--- config.mk ---
export PLATFORM = ihp-sg13g2
export DESIGN_NAME = disp_scan_rx
export DESIGN_NICKNAME = d
export VERILOG_FILES = /design/src/rtl/disp_scan_rx.sv
export SDC_FILE = /design/constraint.sdc
export NUM_CORES = 1
export LEC_CHECK = 0
export ABC_AREA = 1
export BUFFER_PORTS_ARGS = -buffer_cell sg13g2_buf_4
export CORE_ASPECT_RATIO = 1.75
export CORE_MARGIN = 22
export CORE_UTILIZATION = 58
export DETAILED_ROUTE_END_ITERATION = 16
export PLACE_DENSITY = 0.81
export RECOVER_POWER = 100
export SYNTH_ARGS = -nofsm -noshare
export SYNTH_HDL_FRONTEND = slang
export SYNTH_SLANG_ARGS = --single-unit
--- constraint.sdc ---
create_clock -name clk -period 1.45 [get_ports clk]
set_input_delay 0.2175 -clock clk [delete_from_list [all_inputs] [get_ports clk]]
set_output_delay 0.2175 -clock clk [all_outputs]
set_load 0.01 [all_outputs]
--- src/rtl/disp_scan_rx.sv ---
// Loop-back monitor for a multiplexed 7-segment display bus.
// Decodes each scanned digit back to a nibble and reassembles the 16-bit word plus decimal points.
module disp_scan_rx #(
    parameter int SETTLE  = 4,
    parameter int TIMEOUT = 200000
) (
    input  logic        clk,
    input  logic        rst_n,
    input  logic [3:0]  AN,
    input  logic [6:0]  seg,
    input  logic        seg_P,
    output logic [15:0] dat,
    output logic [3:0]  dp,
    output logic        frame_vld,
    output logic        seg_err,
    output logic        stall
);

    localparam int SW = $clog2(SETTLE + 1);
    localparam int TW = $clog2(TIMEOUT + 1);

    typedef enum logic [1:0] {
        ST_IDLE   = 2'd0,
        ST_SETTLE = 2'd1,
        ST_HOLD   = 2'd2
    } state_t;

    // Returns {illegal, nibble}; anything outside the hex font (blank included) is illegal.
    function automatic logic [4:0] seg_decode(input logic [6:0] code);
        logic [4:0] r;
        case (code)
            7'h40:   r = 5'h00;
            7'h79:   r = 5'h01;
            7'h24:   r = 5'h02;
            7'h30:   r = 5'h03;
            7'h19:   r = 5'h04;
            7'h12:   r = 5'h05;
            7'h02:   r = 5'h06;
            7'h78:   r = 5'h07;
            7'h00:   r = 5'h08;
            7'h10:   r = 5'h09;
            7'h08:   r = 5'h0A;
            7'h03:   r = 5'h0B;
            7'h46:   r = 5'h0C;
            7'h21:   r = 5'h0D;
            7'h06:   r = 5'h0E;
            7'h0E:   r = 5'h0F;
            default: r = 5'h10;
        endcase
        return r;
    endfunction

    function automatic logic an_legal(input logic [3:0] an);
        logic r;
        case (an)
            4'b1110, 4'b1101, 4'b1011, 4'b0111: r = 1'b1;
            default:                            r = 1'b0;
        endcase
        return r;
    endfunction

    function automatic logic [1:0] an_index(input logic [3:0] an);
        logic [1:0] r;
        case (an)
            4'b1101: r = 2'd1;
            4'b1011: r = 2'd2;
            4'b0111: r = 2'd3;
            default: r = 2'd0;
        endcase
        return r;
    endfunction

    logic [3:0]    an_meta_q, an_sync_q;
    logic [6:0]    seg_meta_q, seg_sync_q;
    logic          segp_meta_q, segp_sync_q;

    state_t        state_q, state_d;
    logic [SW-1:0] cnt_q, cnt_d;
    logic [3:0]    an_ref_q, an_ref_d;
    logic [6:0]    seg_ref_q, seg_ref_d;
    logic [15:0]   shadow_q, shadow_d;
    logic [3:0]    sdp_q, sdp_d;
    logic [3:0]    seen_q, seen_d;
    logic          err_q, err_d;
    logic [TW-1:0] tmo_q, tmo_d;
    logic [15:0]   dat_q, dat_d;
    logic [3:0]    dp_q, dp_d;
    logic          frame_vld_q, frame_vld_d;
    logic          seg_err_q, seg_err_d;
    logic          stall_q, stall_d;

    logic          sample_s;
    logic          tmo_hit_s;
    logic [4:0]    dec_s;
    logic [1:0]    k_s;

    // Two-flop synchronizer; idle levels are all-high since every line is active low.
    always_ff @(posedge clk or negedge rst_n) begin
        if (!rst_n) begin
            an_meta_q   <= 4'hF;
            an_sync_q   <= 4'hF;
            seg_meta_q  <= 7'h7F;
            seg_sync_q  <= 7'h7F;
            segp_meta_q <= 1'b1;
            segp_sync_q <= 1'b1;
        end else begin
            an_meta_q   <= AN;
            an_sync_q   <= an_meta_q;
            seg_meta_q  <= seg;
            seg_sync_q  <= seg_meta_q;
            segp_meta_q <= seg_P;
            segp_sync_q <= segp_meta_q;
        end
    end

    // Digit qualification FSM: one sample per anode activation once AN/seg have been quiet long enough.
    always_comb begin
        state_d   = state_q;
        cnt_d     = cnt_q;
        an_ref_d  = an_ref_q;
        seg_ref_d = seg_ref_q;
        sample_s  = 1'b0;
        case (state_q)
            ST_IDLE: begin
                if (an_legal(an_sync_q)) begin
                    state_d   = ST_SETTLE;
                    cnt_d     = SW'(1);
                    an_ref_d  = an_sync_q;
                    seg_ref_d = seg_sync_q;
                end else begin
                    state_d = ST_IDLE;
                end
            end
            ST_SETTLE: begin
                if (!an_legal(an_sync_q)) begin
                    state_d = ST_IDLE;
                end else if ((an_sync_q != an_ref_q) || (seg_sync_q != seg_ref_q)) begin
                    cnt_d     = SW'(1);
                    an_ref_d  = an_sync_q;
                    seg_ref_d = seg_sync_q;
                end else if (cnt_q >= SW'(SETTLE - 1)) begin
                    sample_s = 1'b1;
                    state_d  = ST_HOLD;
                end else begin
                    cnt_d = cnt_q + SW'(1);
                end
            end
            ST_HOLD: begin
                if (an_sync_q != an_ref_q) begin
                    state_d = ST_IDLE;
                end else begin
                    state_d = ST_HOLD;
                end
            end
            default: state_d = ST_IDLE;
        endcase
    end

    // Frame assembly, delivery and stall watchdog.
    always_comb begin
        dec_s       = seg_decode(seg_sync_q);
        k_s         = an_index(an_sync_q);
        shadow_d    = shadow_q;
        sdp_d       = sdp_q;
        seen_d      = seen_q;
        err_d       = err_q;
        tmo_d       = tmo_q;
        dat_d       = dat_q;
        dp_d        = dp_q;
        frame_vld_d = 1'b0;
        seg_err_d   = seg_err_q;
        stall_d     = stall_q;
        tmo_hit_s   = 1'b0;

        if (sample_s) begin
            tmo_d   = {TW{1'b0}};
            stall_d = 1'b0;
        end else if (tmo_q != TW'(TIMEOUT)) begin
            tmo_d = tmo_q + TW'(1);
            if (tmo_d == TW'(TIMEOUT)) begin
                tmo_hit_s = 1'b1;
                stall_d   = 1'b1;
            end else begin
                tmo_hit_s = 1'b0;
            end
        end else begin
            tmo_d = tmo_q;
        end

        if (seen_q == 4'hF) begin
            dat_d       = shadow_q;
            dp_d        = sdp_q;
            seg_err_d   = err_q;
            frame_vld_d = 1'b1;
            seen_d      = 4'h0;
            err_d       = 1'b0;
        end else if (sample_s) begin
            // A digit seen twice before the frame filled up starts a fresh frame.
            if (seen_q[k_s]) begin
                seen_d = 4'b0001 << k_s;
                err_d  = dec_s[4];
            end else begin
                seen_d = seen_q | (4'b0001 << k_s);
                err_d  = err_q | dec_s[4];
            end
            shadow_d[{k_s, 2'b00} +: 4] = dec_s[3:0];
            sdp_d[k_s]                  = ~segp_sync_q;
        end else if (tmo_hit_s) begin
            seen_d = 4'h0;
            err_d  = 1'b0;
        end else begin
            seen_d = seen_q;
        end
    end

    // State and output registers.
    always_ff @(posedge clk or negedge rst_n) begin
        if (!rst_n) begin
            state_q     <= ST_IDLE;
            cnt_q       <= {SW{1'b0}};
            an_ref_q    <= 4'hF;
            seg_ref_q   <= 7'h7F;
            shadow_q    <= 16'h0000;
            sdp_q       <= 4'h0;
            seen_q      <= 4'h0;
            err_q       <= 1'b0;
            tmo_q       <= {TW{1'b0}};
            dat_q       <= 16'h0000;
            dp_q        <= 4'h0;
            frame_vld_q <= 1'b0;
            seg_err_q   <= 1'b0;
            stall_q     <= 1'b0;
        end else begin
            state_q     <= state_d;
            cnt_q       <= cnt_d;
            an_ref_q    <= an_ref_d;
            seg_ref_q   <= seg_ref_d;
            shadow_q    <= shadow_d;
            sdp_q       <= sdp_d;
            seen_q      <= seen_d;
            err_q       <= err_d;
            tmo_q       <= tmo_d;
            dat_q       <= dat_d;
            dp_q        <= dp_d;
            frame_vld_q <= frame_vld_d;
            seg_err_q   <= seg_err_d;
            stall_q     <= stall_d;
        end
    end

    assign dat       = dat_q;
    assign dp        = dp_q;
    assign frame_vld = frame_vld_q;
    assign seg_err   = seg_err_q;
    assign stall     = stall_q;

endmodule

==> results_dict.tcl, run 1 <==
set metrics [dict create \
    insertedDiodeCount 0 \
    numClockSinks 106 \
    fin_cells 587 \
    post_synth_num_cell_types 29 \
    synth_fp_nets 463 \
    leakage_nw 314.7 \
    worst_slack_ns -0.03908 \
    max_slew_margin 0.9018 \
    overflow 0 \
    yosys-top-cells-count "106 x dfrbpq_1, 57 x nand2_1, 53 x inv_1" \
    ys_seq_area_frac 0.6206 \
    grt_pass1_vias 3367 \
    post-synth-top-area-fraction 0.6206 \
    via_per_inst 6.296 \
    pin_count 37 \
    rsz0062_at_grt "true" \
    syn2layout_area_growth_pct 23.85 \
    fin_crit_ns 1.489 \
    hp-class "in -> reg" \
    finalCritPeriodShare 1.027 \
    status "finished, violations left" \
    dp.cells 533 \
    synth_seq_cells 106 \
    grt_max_degree 17 \
    grt.total_usage 0.07058 \
    cts_tree "built" \
    drv_cap 0 \
    cts_made_buffers 17 \
    ir_worst_vdd_mv 8.343 \
    synth_warnings 1 \
    wire_per_inst_um 23.94 \
    drv_fanout 1 \
    whs_ns 0.1410 \
    hold_viol 0 \
    hold_buffers 0 \
    dieArea_um2 27350 \
    die_h_um 202.9 \
    dr.pass1.iters 6 \
    synth_ff_type "dfrbpq_1" \
    critical_path_class "reg -> reg" \
    clock_latency_ns 0.30 \
    tightest_slew_ns 0.2461 \
    fin_worst_skew_ns 0.007407 \
    core_um2 14060 \
    fin_nets 597 \
    avgSynthCellArea_um2 18.64 \
    start_kind "flip-flop" \
    crit_path_end_kind "flip-flop" \
    tapCellCount 0 \
    violations "max-fanout violations, negative setup slack" \
    grt_pass1_wl_mm 21.23 \
    hpwl_mm 10.05 \
    drc 0 \
    drive_gt1_frac 0.1533 \
    yosysMostFrequentCell "dfrbpq_1" \
    synth_top_cell_by_area "dfrbpq_1" \
    start_util 0.5952 \
    arrival_ns 1.66 \
    yosys-top-cells-area "dfrbpq_1 62%, nand2_1 4.9%, o21ai_1 4.7%" \
    antenna_left 0 \
    syn_area_um2 8368 \
    die_w_um 134.8 \
    crit_fanout 6 \
    slew_violations 0 \
    via_count 3696 \
    setup_viol 7 \
    place_congestion 0.5245 \
    pwr_density_cell_nw_per_um2 657.8 \
    drt_iter0_markers 181 \
    antenna_found_initial 0 \
    rows 41 \
    worstPathRequired_ns 1.62 \
    clk_pin_slew_ns 0.03 \
    cts-root-buf "buf_8" \
    portBuffers 36 \
    routed_wl_mm 14.05 \
    timing.fmax_mhz 671.6 \
    post-route-util 0.7371 \
    clk_path_buf_depth 2 \
    htree_levels 4 \
    synth_cells 449 \
]
==> cell type report <==
class	instances	area, um2
fill	546	3696
multi-input combinational	285	2968
inverter	54	299.4
clock inverter	6	32.66
sequential	106	5216
timing repair buffer	119	1098
clock buffer	17	749.3
==> registers in the layout, indices dropped and copies added (netlist names) <==
name,flops
an_meta_q,4
an_ref_q,4
an_sync_q,4
cnt_q,3
dat,16
dp,4
err_q,1
frame_vld,1
sdp_q,4
seen_q,4
seg_err,1
seg_meta_q,7
seg_ref_q,7
seg_sync_q,7
segp_meta_q,1
segp_sync_q,1
shadow_q,16
stall,1
state_q,2
tmo_q,18
==> layer usage <==
layer	track usage	up-vias	wire, um
Metal5	0	-	11
Metal4	0.003551	4	1152
Metal3	0.08882	171	5002
Metal2	0.2033	1660	7889
Metal1	-	1861	-
==> what timing repair did <==
item | 4_1_cts | 5_1_grt
setup buffers | 5 | 26
setup endpoints to repair | 9 | 46
cloned | 0 | 0
pin swaps | 2 | 22
resized for setup | 2 | 45
==> critical path, stage by stage (launching register included) <==
cell	delay (ns)
dfrbpq_2	0.20
nand2_2	0.07
nor2b_2	0.07
nand3_1	0.13
buf_1	0.10
buf_1	0.08
xnor2_1	0.11
nor2_1	0.07
nor2b_2	0.11
nand3_1	0.09
nor2_2	0.09
nand2_2	0.10
buf_1	0.10
a21oi_2	0.05
==> path summary, 6_finish.rpt <==
path / cells past startpoint / to / slack, ns / startpoint
worst min register to register: 0 / seg_sync_q[6] / 0.19 / seg_meta_q[6]
worst min-delay path: 2 / seg_meta_q[3] / 0.14 / seg[3]
max in group asynchronous: 3 / shadow_q[2] / 0.73 / rst_n
min in group asynchronous: 2 / tmo_q[7] / 0.37 / rst_n
worst max register to register: 13 / stall / -0.04 / tmo_q[0]
worst max-delay path: 13 / stall / -0.04 / tmo_q[0]
==> where the power goes <==
group	switching (mW)	total, mW	internal [mW]
Sequential	0.0453	4.09	4.05
Combinational	0.158	0.270	0.111
Clock	0.793	2.46	1.66
==> cells in the final DEF (no fill, tap or decap), types with 2 or more instances in the layout <==
master | netlist | final
xor2_1 | 10 | 10
inv_2 | 1 | 3
buf_2 | 0 | 8
nor3_1 | 24 | 18
dfrbpq_1 | 106 | 93
nand3b_1 | 2 | 2
inv_1 | 53 | 57
nor2_1 | 34 | 32
nor2_2 | 7 | 9
dlygate4sd2_1 | 0 | 17
nor3_2 | 4 | 10
nor2b_1 | 9 | 7
nand2b_1 | 5 | 5
buf_8 | 0 | 6
a22oi_1 | 2 | 2
a21oi_1 | 7 | 6
nand4_1 | 10 | 10
a21o_1 | 2 | 2
nand2_2 | 6 | 12
nor2b_2 | 1 | 3
nand3_1 | 19 | 19
buf_4 | 0 | 2
nor4_2 | 4 | 7
xnor2_1 | 5 | 5
and2_1 | 3 | 3
mux2_1 | 20 | 20
buf_16 | 0 | 16
nor4_1 | 8 | 5
nand2_1 | 57 | 51
o21ai_1 | 43 | 43
dfrbpq_2 | 0 | 13
buf_1 | 4 | 87
==> logic make-up after synthesis <==
family,share of synthesized area
compound gates,0.06157
flops,0.6206
simple gates,0.2097
xor+xnor,0.02602
mux,0.04337
buf+inv,0.03881
==> stage by stage <==
| stage | power (mW) | setup slack [ns] | instance area (um2) | setup TNS (ns) |
|---|---|---|---|---|
| 6_report | 6.818 | -0.03908 | 10360 | -0.09487 |
| 5_1_grt | 6.996 | -0.1520 | 10360 | -2.301 |
| 4_1_cts | 6.831 | -0.008482 | 10100 | -0.008482 |
| 3_5_place_dp | 4.364 | -0.06700 | 9273 | -0.3550 |
| 3_3_place_gp | 4.350 | 0.04102 | 9273 | 0 |
| 2_1_floorplan | 4.246 | 0.1514 | 8368 | 0 |
Power figures use the tool's default switching activity.
==> run 2, diff against run 1 <==
Settings changed: CORE_UTILIZATION 58 to 53, PLACE_DENSITY 0.81 to 0.78.
Clock period 1.45 ns to 1.3 ns, I/O delays scaled along.
==> run 2 against run 1 <==
  * The run still ends with max-fanout violations, negative setup slack unresolved
  * Sequential share of layout area decreased by 4.0 points
  * Cell area increased by 8.6%
  * Total power increased by 14%
  * Clock-buffer cell count unchanged
  * Non-clock buffer count increased by 78
  * Clock skew increased by 0.0024 ns
  * Critical path depth decreased by 2
  * Setup slack got worse by 0.13 ns
  * Global-route usage increased by 0.20 points
  * Sequential cell count unchanged
  * Core utilization decreased by 0.51 points
==> results_dict.tcl, run 2 (same netlist as run 1, synthesis figures left out) <==
set metrics [dict create \
    violations "max-fanout violations, negative setup slack" \
    drc 0 \
    start_util 0.5444 \
    drt_iter0_markers 261 \
    timing.fmax_mhz 682.3 \
    pwr_density_cell_nw_per_um2 690.0 \
    grt_pass1_vias 3663 \
    largest_reg_flops 18 \
    wire_per_inst_um 24.56 \
    clk_path_buf_depth 2 \
    dieArea_um2 29220 \
    grt_pass1_wl_mm 24.12 \
    rsz0062_at_grt "true" \
    arrival_ns 1.63 \
    clock_latency_ns 0.30 \
    maxUsedRoutingLayer "Metal5" \
    die_w_um 139.0 \
    tightest_slew_ns 0.3226 \
    clk_pin_slew_ns 0.03 \
    wl_metal2_mm 9.265 \
    antenna_left 0 \
    finalCritPeriodShare 1.127 \
    leakage_nw 353.2 \
    rows 43 \
    syn2layout_area_growth_pct 34.45 \
    dp.cells 594 \
    core_um2 15370 \
    setup_viol 55 \
    drv_cap 0 \
    slew_violations 0 \
    dr.pass1.iters 5 \
    grt.total_usage 0.07260 \
    die_h_um 210.2 \
    worst_slack_ns -0.1656 \
    numClockSinks 106 \
    total_power_mw 7.763 \
    route.metal4.wl_mm 1.636 \
    hold_viol 0 \
    insertedDiodeCount 0 \
    htree_levels 4 \
    hpwl_mm 11.14 \
    portBuffers 36 \
    place_congestion 0.5200 \
    routed_wl_mm 16.34 \
    whs_ns 0.1298 \
    fin_worst_skew_ns 0.009805 \
    via_count 4060 \
    drv_fanout 1 \
    max_slew_margin 0.8713 \
    critical_path_class "reg -> reg" \
    place_ws_ns -0.1700 \
    ir_worst_vdd_mv 7.425 \
    drive_gt1_frac 0.1925 \
    cts_made_buffers 17 \
    layout_common_cells "142 x buf_1, 92 x dfrbpq_1, 55 x inv_1" \
    overflow 0 \
    crit_path_end_kind "flip-flop" \
    via_per_inst 6.105 \
    grt_max_degree 17 \
    tapCellCount 0 \
    fin_crit_ns 1.466 \
    top_register "tmo_q" \
    cts-root-buf "buf_8" \
    final_common_cell "buf_1" \
    wl_metal3_mm 5.401 \
    start_kind "flip-flop" \
    antenna_found_initial 0 \
    crit_fanout 8 \
    cts_tree "built" \
    worstPathRequired_ns 1.46 \
    fin_nets 675 \
    pin_count 37 \
    status "finished, violations left" \
    fin_cells 665 \
    hp-class "in -> reg" \
]
==> run 2: what timing repair did <==
item	in CTS	in global routing
hold buffers	0	9
hold endpoints to repair	0	9
setup buffers	26	22
pin swaps	23	42
cloned	0	0
gates resized for setup	25	68
setup endpoints to repair	56	60
==> run 2: worst max-delay path: stages (launching register included) <==
cell and delay (ns):
dfrbpq_2 0.20, xor2_1 0.11, nor4_2 0.18, buf_1 0.11
nand3_1 0.12, nor2_2 0.09, nand2_2 0.07, nor2_2 0.11
buf_1 0.11, nand2_2 0.06, buf_8 0.10, o21ai_1 0.07
==> run 2: final timing paths <==
kind                          startpoint            end  slack, ns  cells after the start
hold reg to reg            seg_meta_q[6]  seg_sync_q[6]       0.19                      0
setup / recovery            an_sync_q[2]    shadow_q[3]      -0.17                     11
max in group asynchronous          rst_n   seg_ref_q[4]       0.50                      4
min in group asynchronous          rst_n    an_ref_q[3]       0.20                      1
setup reg to reg            an_sync_q[2]    shadow_q[3]      -0.17                     11
hold / removal                    seg[3]  seg_meta_q[3]       0.13                      2
==> run 2: power by group <==
group / total [mW] / switching, mW / internal [mW]
combinational: 0.430 / 0.226 / 0.204
clock: 2.77 / 0.913 / 1.85
sequential: 4.56 / 0.0480 / 4.52
==> run 2: stage by stage <==
step	utilization	area, um2	TNS, ns
finish	0.7320	11250	-5.805
global route	0.7320	11250	-12.40
floorplan	-	8368	0
detailed placement	0.6359	9774	-3.551
CTS	0.7051	10840	-2.233
global placement	0.6355	9767	-2.121
==> run 2: final cells by class <==
type / instances / area (um2)
clock buffer: 17 / 749.3
clock inverter: 6 / 32.66
fill: 598 / 4119
inverter: 54 / 303.0
multi-input combinational: 285 / 3041
sequential: 106 / 5218
timing repair buffer: 197 / 1907
==> run 2: per-layer routing <==
layer / up-vias / track usage
Metal3: 220 / 0.08721
Metal1: 2014 / -
Metal2: 1822 / 0.2138
Metal4: 4 / 0.006026
Metal5: - / 0
==> run 3, diff against run 2 <==
Settings changed: ABC_AREA 1 to 0, PLACE_DENSITY 0.78 to 0.77.
==> run 3 against run 2 <==
  * The flow still finishes with violations (max-fanout violations, negative setup slack)
  * Area after synthesis increased by 3.0%
  * Cell count decreased by 12%
  * Sequential share of layout area increased by 2.0 points
  * Largest cell class unchanged
  * Largest power group unchanged
==> results_dict.tcl, run 3 <==
set metrics [dict create \
    drc 0 \
    antenna_found_initial 0 \
    synth_comb_area_leader "simple AND/OR/NAND/NOR gates" \
    largest_reg_flops 18 \
    setup_tns_ns -0.8999 \
    post-route-util 0.6744 \
    synth_compound_area_frac 0.05532 \
    clk_pin_slew_ns 0.03 \
    cp_slowest_cell "nand4_1" \
    dieArea_um2 29870 \
    synth_warnings 1 \
    cpMostUsedCell "buf_1" \
    setup_viol 26 \
    dr.pass1.iters 4 \
    yosysMostFrequentCell "dfrbpq_1" \
    fin_crit_ns 1.365 \
    cts_made_buffers 17 \
    drv_fanout 1 \
    wl_metal2_mm 8.363 \
    overflow 0 \
    synth_fp_nets 445 \
    die_w_um 140.4 \
    post_synth_num_cell_types 36 \
    synth_cells 431 \
    post_dp_cell_area_um2 9582 \
    tapCellCount 0 \
    fin_nets 594 \
    clk_path_buf_depth 2 \
    violations "max-fanout violations, negative setup slack" \
    start_util 0.5400 \
    hp-class "in -> reg" \
    r2r_slack_ns -0.06 \
    min_path_cells 2 \
    yosys-top-cells-count "106 x dfrbpq_1, 36 x mux2_1, 36 x nor2_1" \
    holdPathEnd "seg_meta_q[2]" \
    numClockSinks 106 \
    worstPathRequired_ns 1.47 \
    ir_worst_vdd_mv 6.680 \
    htree_levels 4 \
    timing.rr.end "an_ref_q[3]" \
    clock_latency_ns 0.30 \
    antenna_left 0 \
    dp.cells 527 \
    wl_metal3_mm 4.876 \
    syn2layout_area_growth_pct 24.90 \
    grt.total_usage 0.06399 \
    avgSynthCellArea_um2 20.00 \
    grt_pass1_wl_mm 21.38 \
    num-fill-cells 689 \
    maxUsedRoutingLayer "Metal4" \
    synth_ff_type "dfrbpq_1" \
    leakage_nw 413.9 \
    critical_path_class "reg -> reg" \
    pin_count 37 \
    pwr_density_cell_nw_per_um2 724.4 \
    status "finished, violations left" \
    crit_fanout 3 \
    path_cells "xnor2_1, nand4_1, buf_1, buf_1, nor3_1, nor2_2, buf_1, mux2_1" \
    layout_common_cells "106 x buf_1, 94 x dfrbpq_1, 36 x mux2_1" \
    hold_viol 0 \
    arrival_ns 1.54 \
    insertedDiodeCount 0 \
    final_area_um2 10770 \
    reg2reg_from "seg_sync_q[0]" \
    grt_pass1_vias 3393 \
    worst_slack_ns -0.06484 \
    total_power_mw 7.801 \
    place_congestion 0.5090 \
    route.metal4.wl_um 345 \
    timing.fmax_mhz 732.7 \
    yosys.area_share.simple 0.1667 \
    whs_ns 0.1267 \
    synth_seq_cells 106 \
    drv_cap 0 \
    drt_iter0_markers 133 \
    hp-start "seg[2]" \
    final_common_cell "buf_1" \
    routed_wl_mm 13.59 \
    ys_seq_area_frac 0.6023 \
    fin_cells 584 \
    cpPeakStageDelay_ns 0.19 \
    wire_per_inst_um 23.26 \
    drive_gt1_frac 0.1455 \
    finalCritPeriodShare 1.050 \
    cts-root-buf "buf_8" \
    via_count 3463 \
    yosys-top-cells-area "dfrbpq_1 60%, mux2_1 7.6%, o21ai_1 3.5%" \
    ff2ff_path_depth 8 \
    start_kind "flip-flop" \
    post-synth-top-area-fraction 0.6023 \
    synth_mux_area_frac 0.07807 \
    syn_area_um2 8622 \
    place_ws_ns -0.06963 \
    grt_max_degree 17 \
    portBuffers 36 \
    synth_xor_area_frac 0.05387 \
    synth_top_cell_by_area "dfrbpq_1" \
    crit_path_end_kind "flip-flop" \
    cts_tree "built" \
    top_register "tmo_q" \
    rsz0062_at_grt "true" \
    core_um2 15970 \
    fin_worst_skew_ns 0.007106 \
    via_per_inst 5.930 \
    die_h_um 212.7 \
    hpwl_mm 9.971 \
    tightest_slew_ns 0.2373 \
    rows 44 \
    slew_violations 0 \
    max_slew_margin 0.9054 \
]
run 3: kinds of logic (layout without fill, tap and decap cells):
family / count (synthesis) / count (layout)
buf+inv: 47 / 200
compound gates: 50 / 50
simple gates: 159 / 159
flops: 106 / 106
xor+xnor: 32 / 32
mux: 37 / 37
run 3: how the worst max path moves through the flow:
stage	cells after the start	startpoint	slack (ns)	end
after floorplan	7	an_sync_q[1]	0.009	err_q
after global placement	6	seg_sync_q[2]	-0.009	err_q
after detailed placement	6	seg_ref_q[5]	-0.07	seen_q[1]
after CTS	7	seg_sync_q[3]	-0.01	seen_q[3]
after global routing	8	an_sync_q[2]	-0.17	seen_q[3]
final	8	seg_sync_q[0]	-0.06	an_ref_q[3]
run 3: area by class of cell:
type | instances | area, um2 | share of cell area
clock buffer | 17 | 749.3 | 0.06959
clock inverter | 6 | 32.66 | 0.003033
inverter | 24 | 130.6 | 0.01213
multi-input combinational | 278 | 3146 | 0.2922
sequential | 106 | 5215 | 0.4842
timing repair buffer | 153 | 1495 | 0.1388
run 3: per-layer routing:
| layer | vias up | GRT usage |
|---|---|---|
| Metal5 | - | 0 |
| Metal2 | 1529 | 0.1835 |
| Metal3 | 69 | 0.08223 |
| Metal1 | 1865 | - |
| Metal4 | 0 | 0.003439 |
run 3: timing repair:
action,in CTS,in global routing
gates cloned,0,0
resized for setup,10,45
endpoints found under the hold margin,2,5
endpoints found under the setup margin,20,56
setup buffers,8,19
hold buffers,2,5
pin swaps,5,32
run 3: power by group:
group | switching (mW) | internal, mW
Sequential | 0.0651 | 4.57
Combinational | 0.215 | 0.215
Clock | 0.882 | 1.85
Total | 1.16 | 6.64
run 3: critical path: cells and delay by family, from the launching register on:
family        cells  cell delay, ns
simple gates      3            0.50
buf+inv           3            0.29
flops             1            0.18
mux               1            0.15
xor+xnor          1            0.13
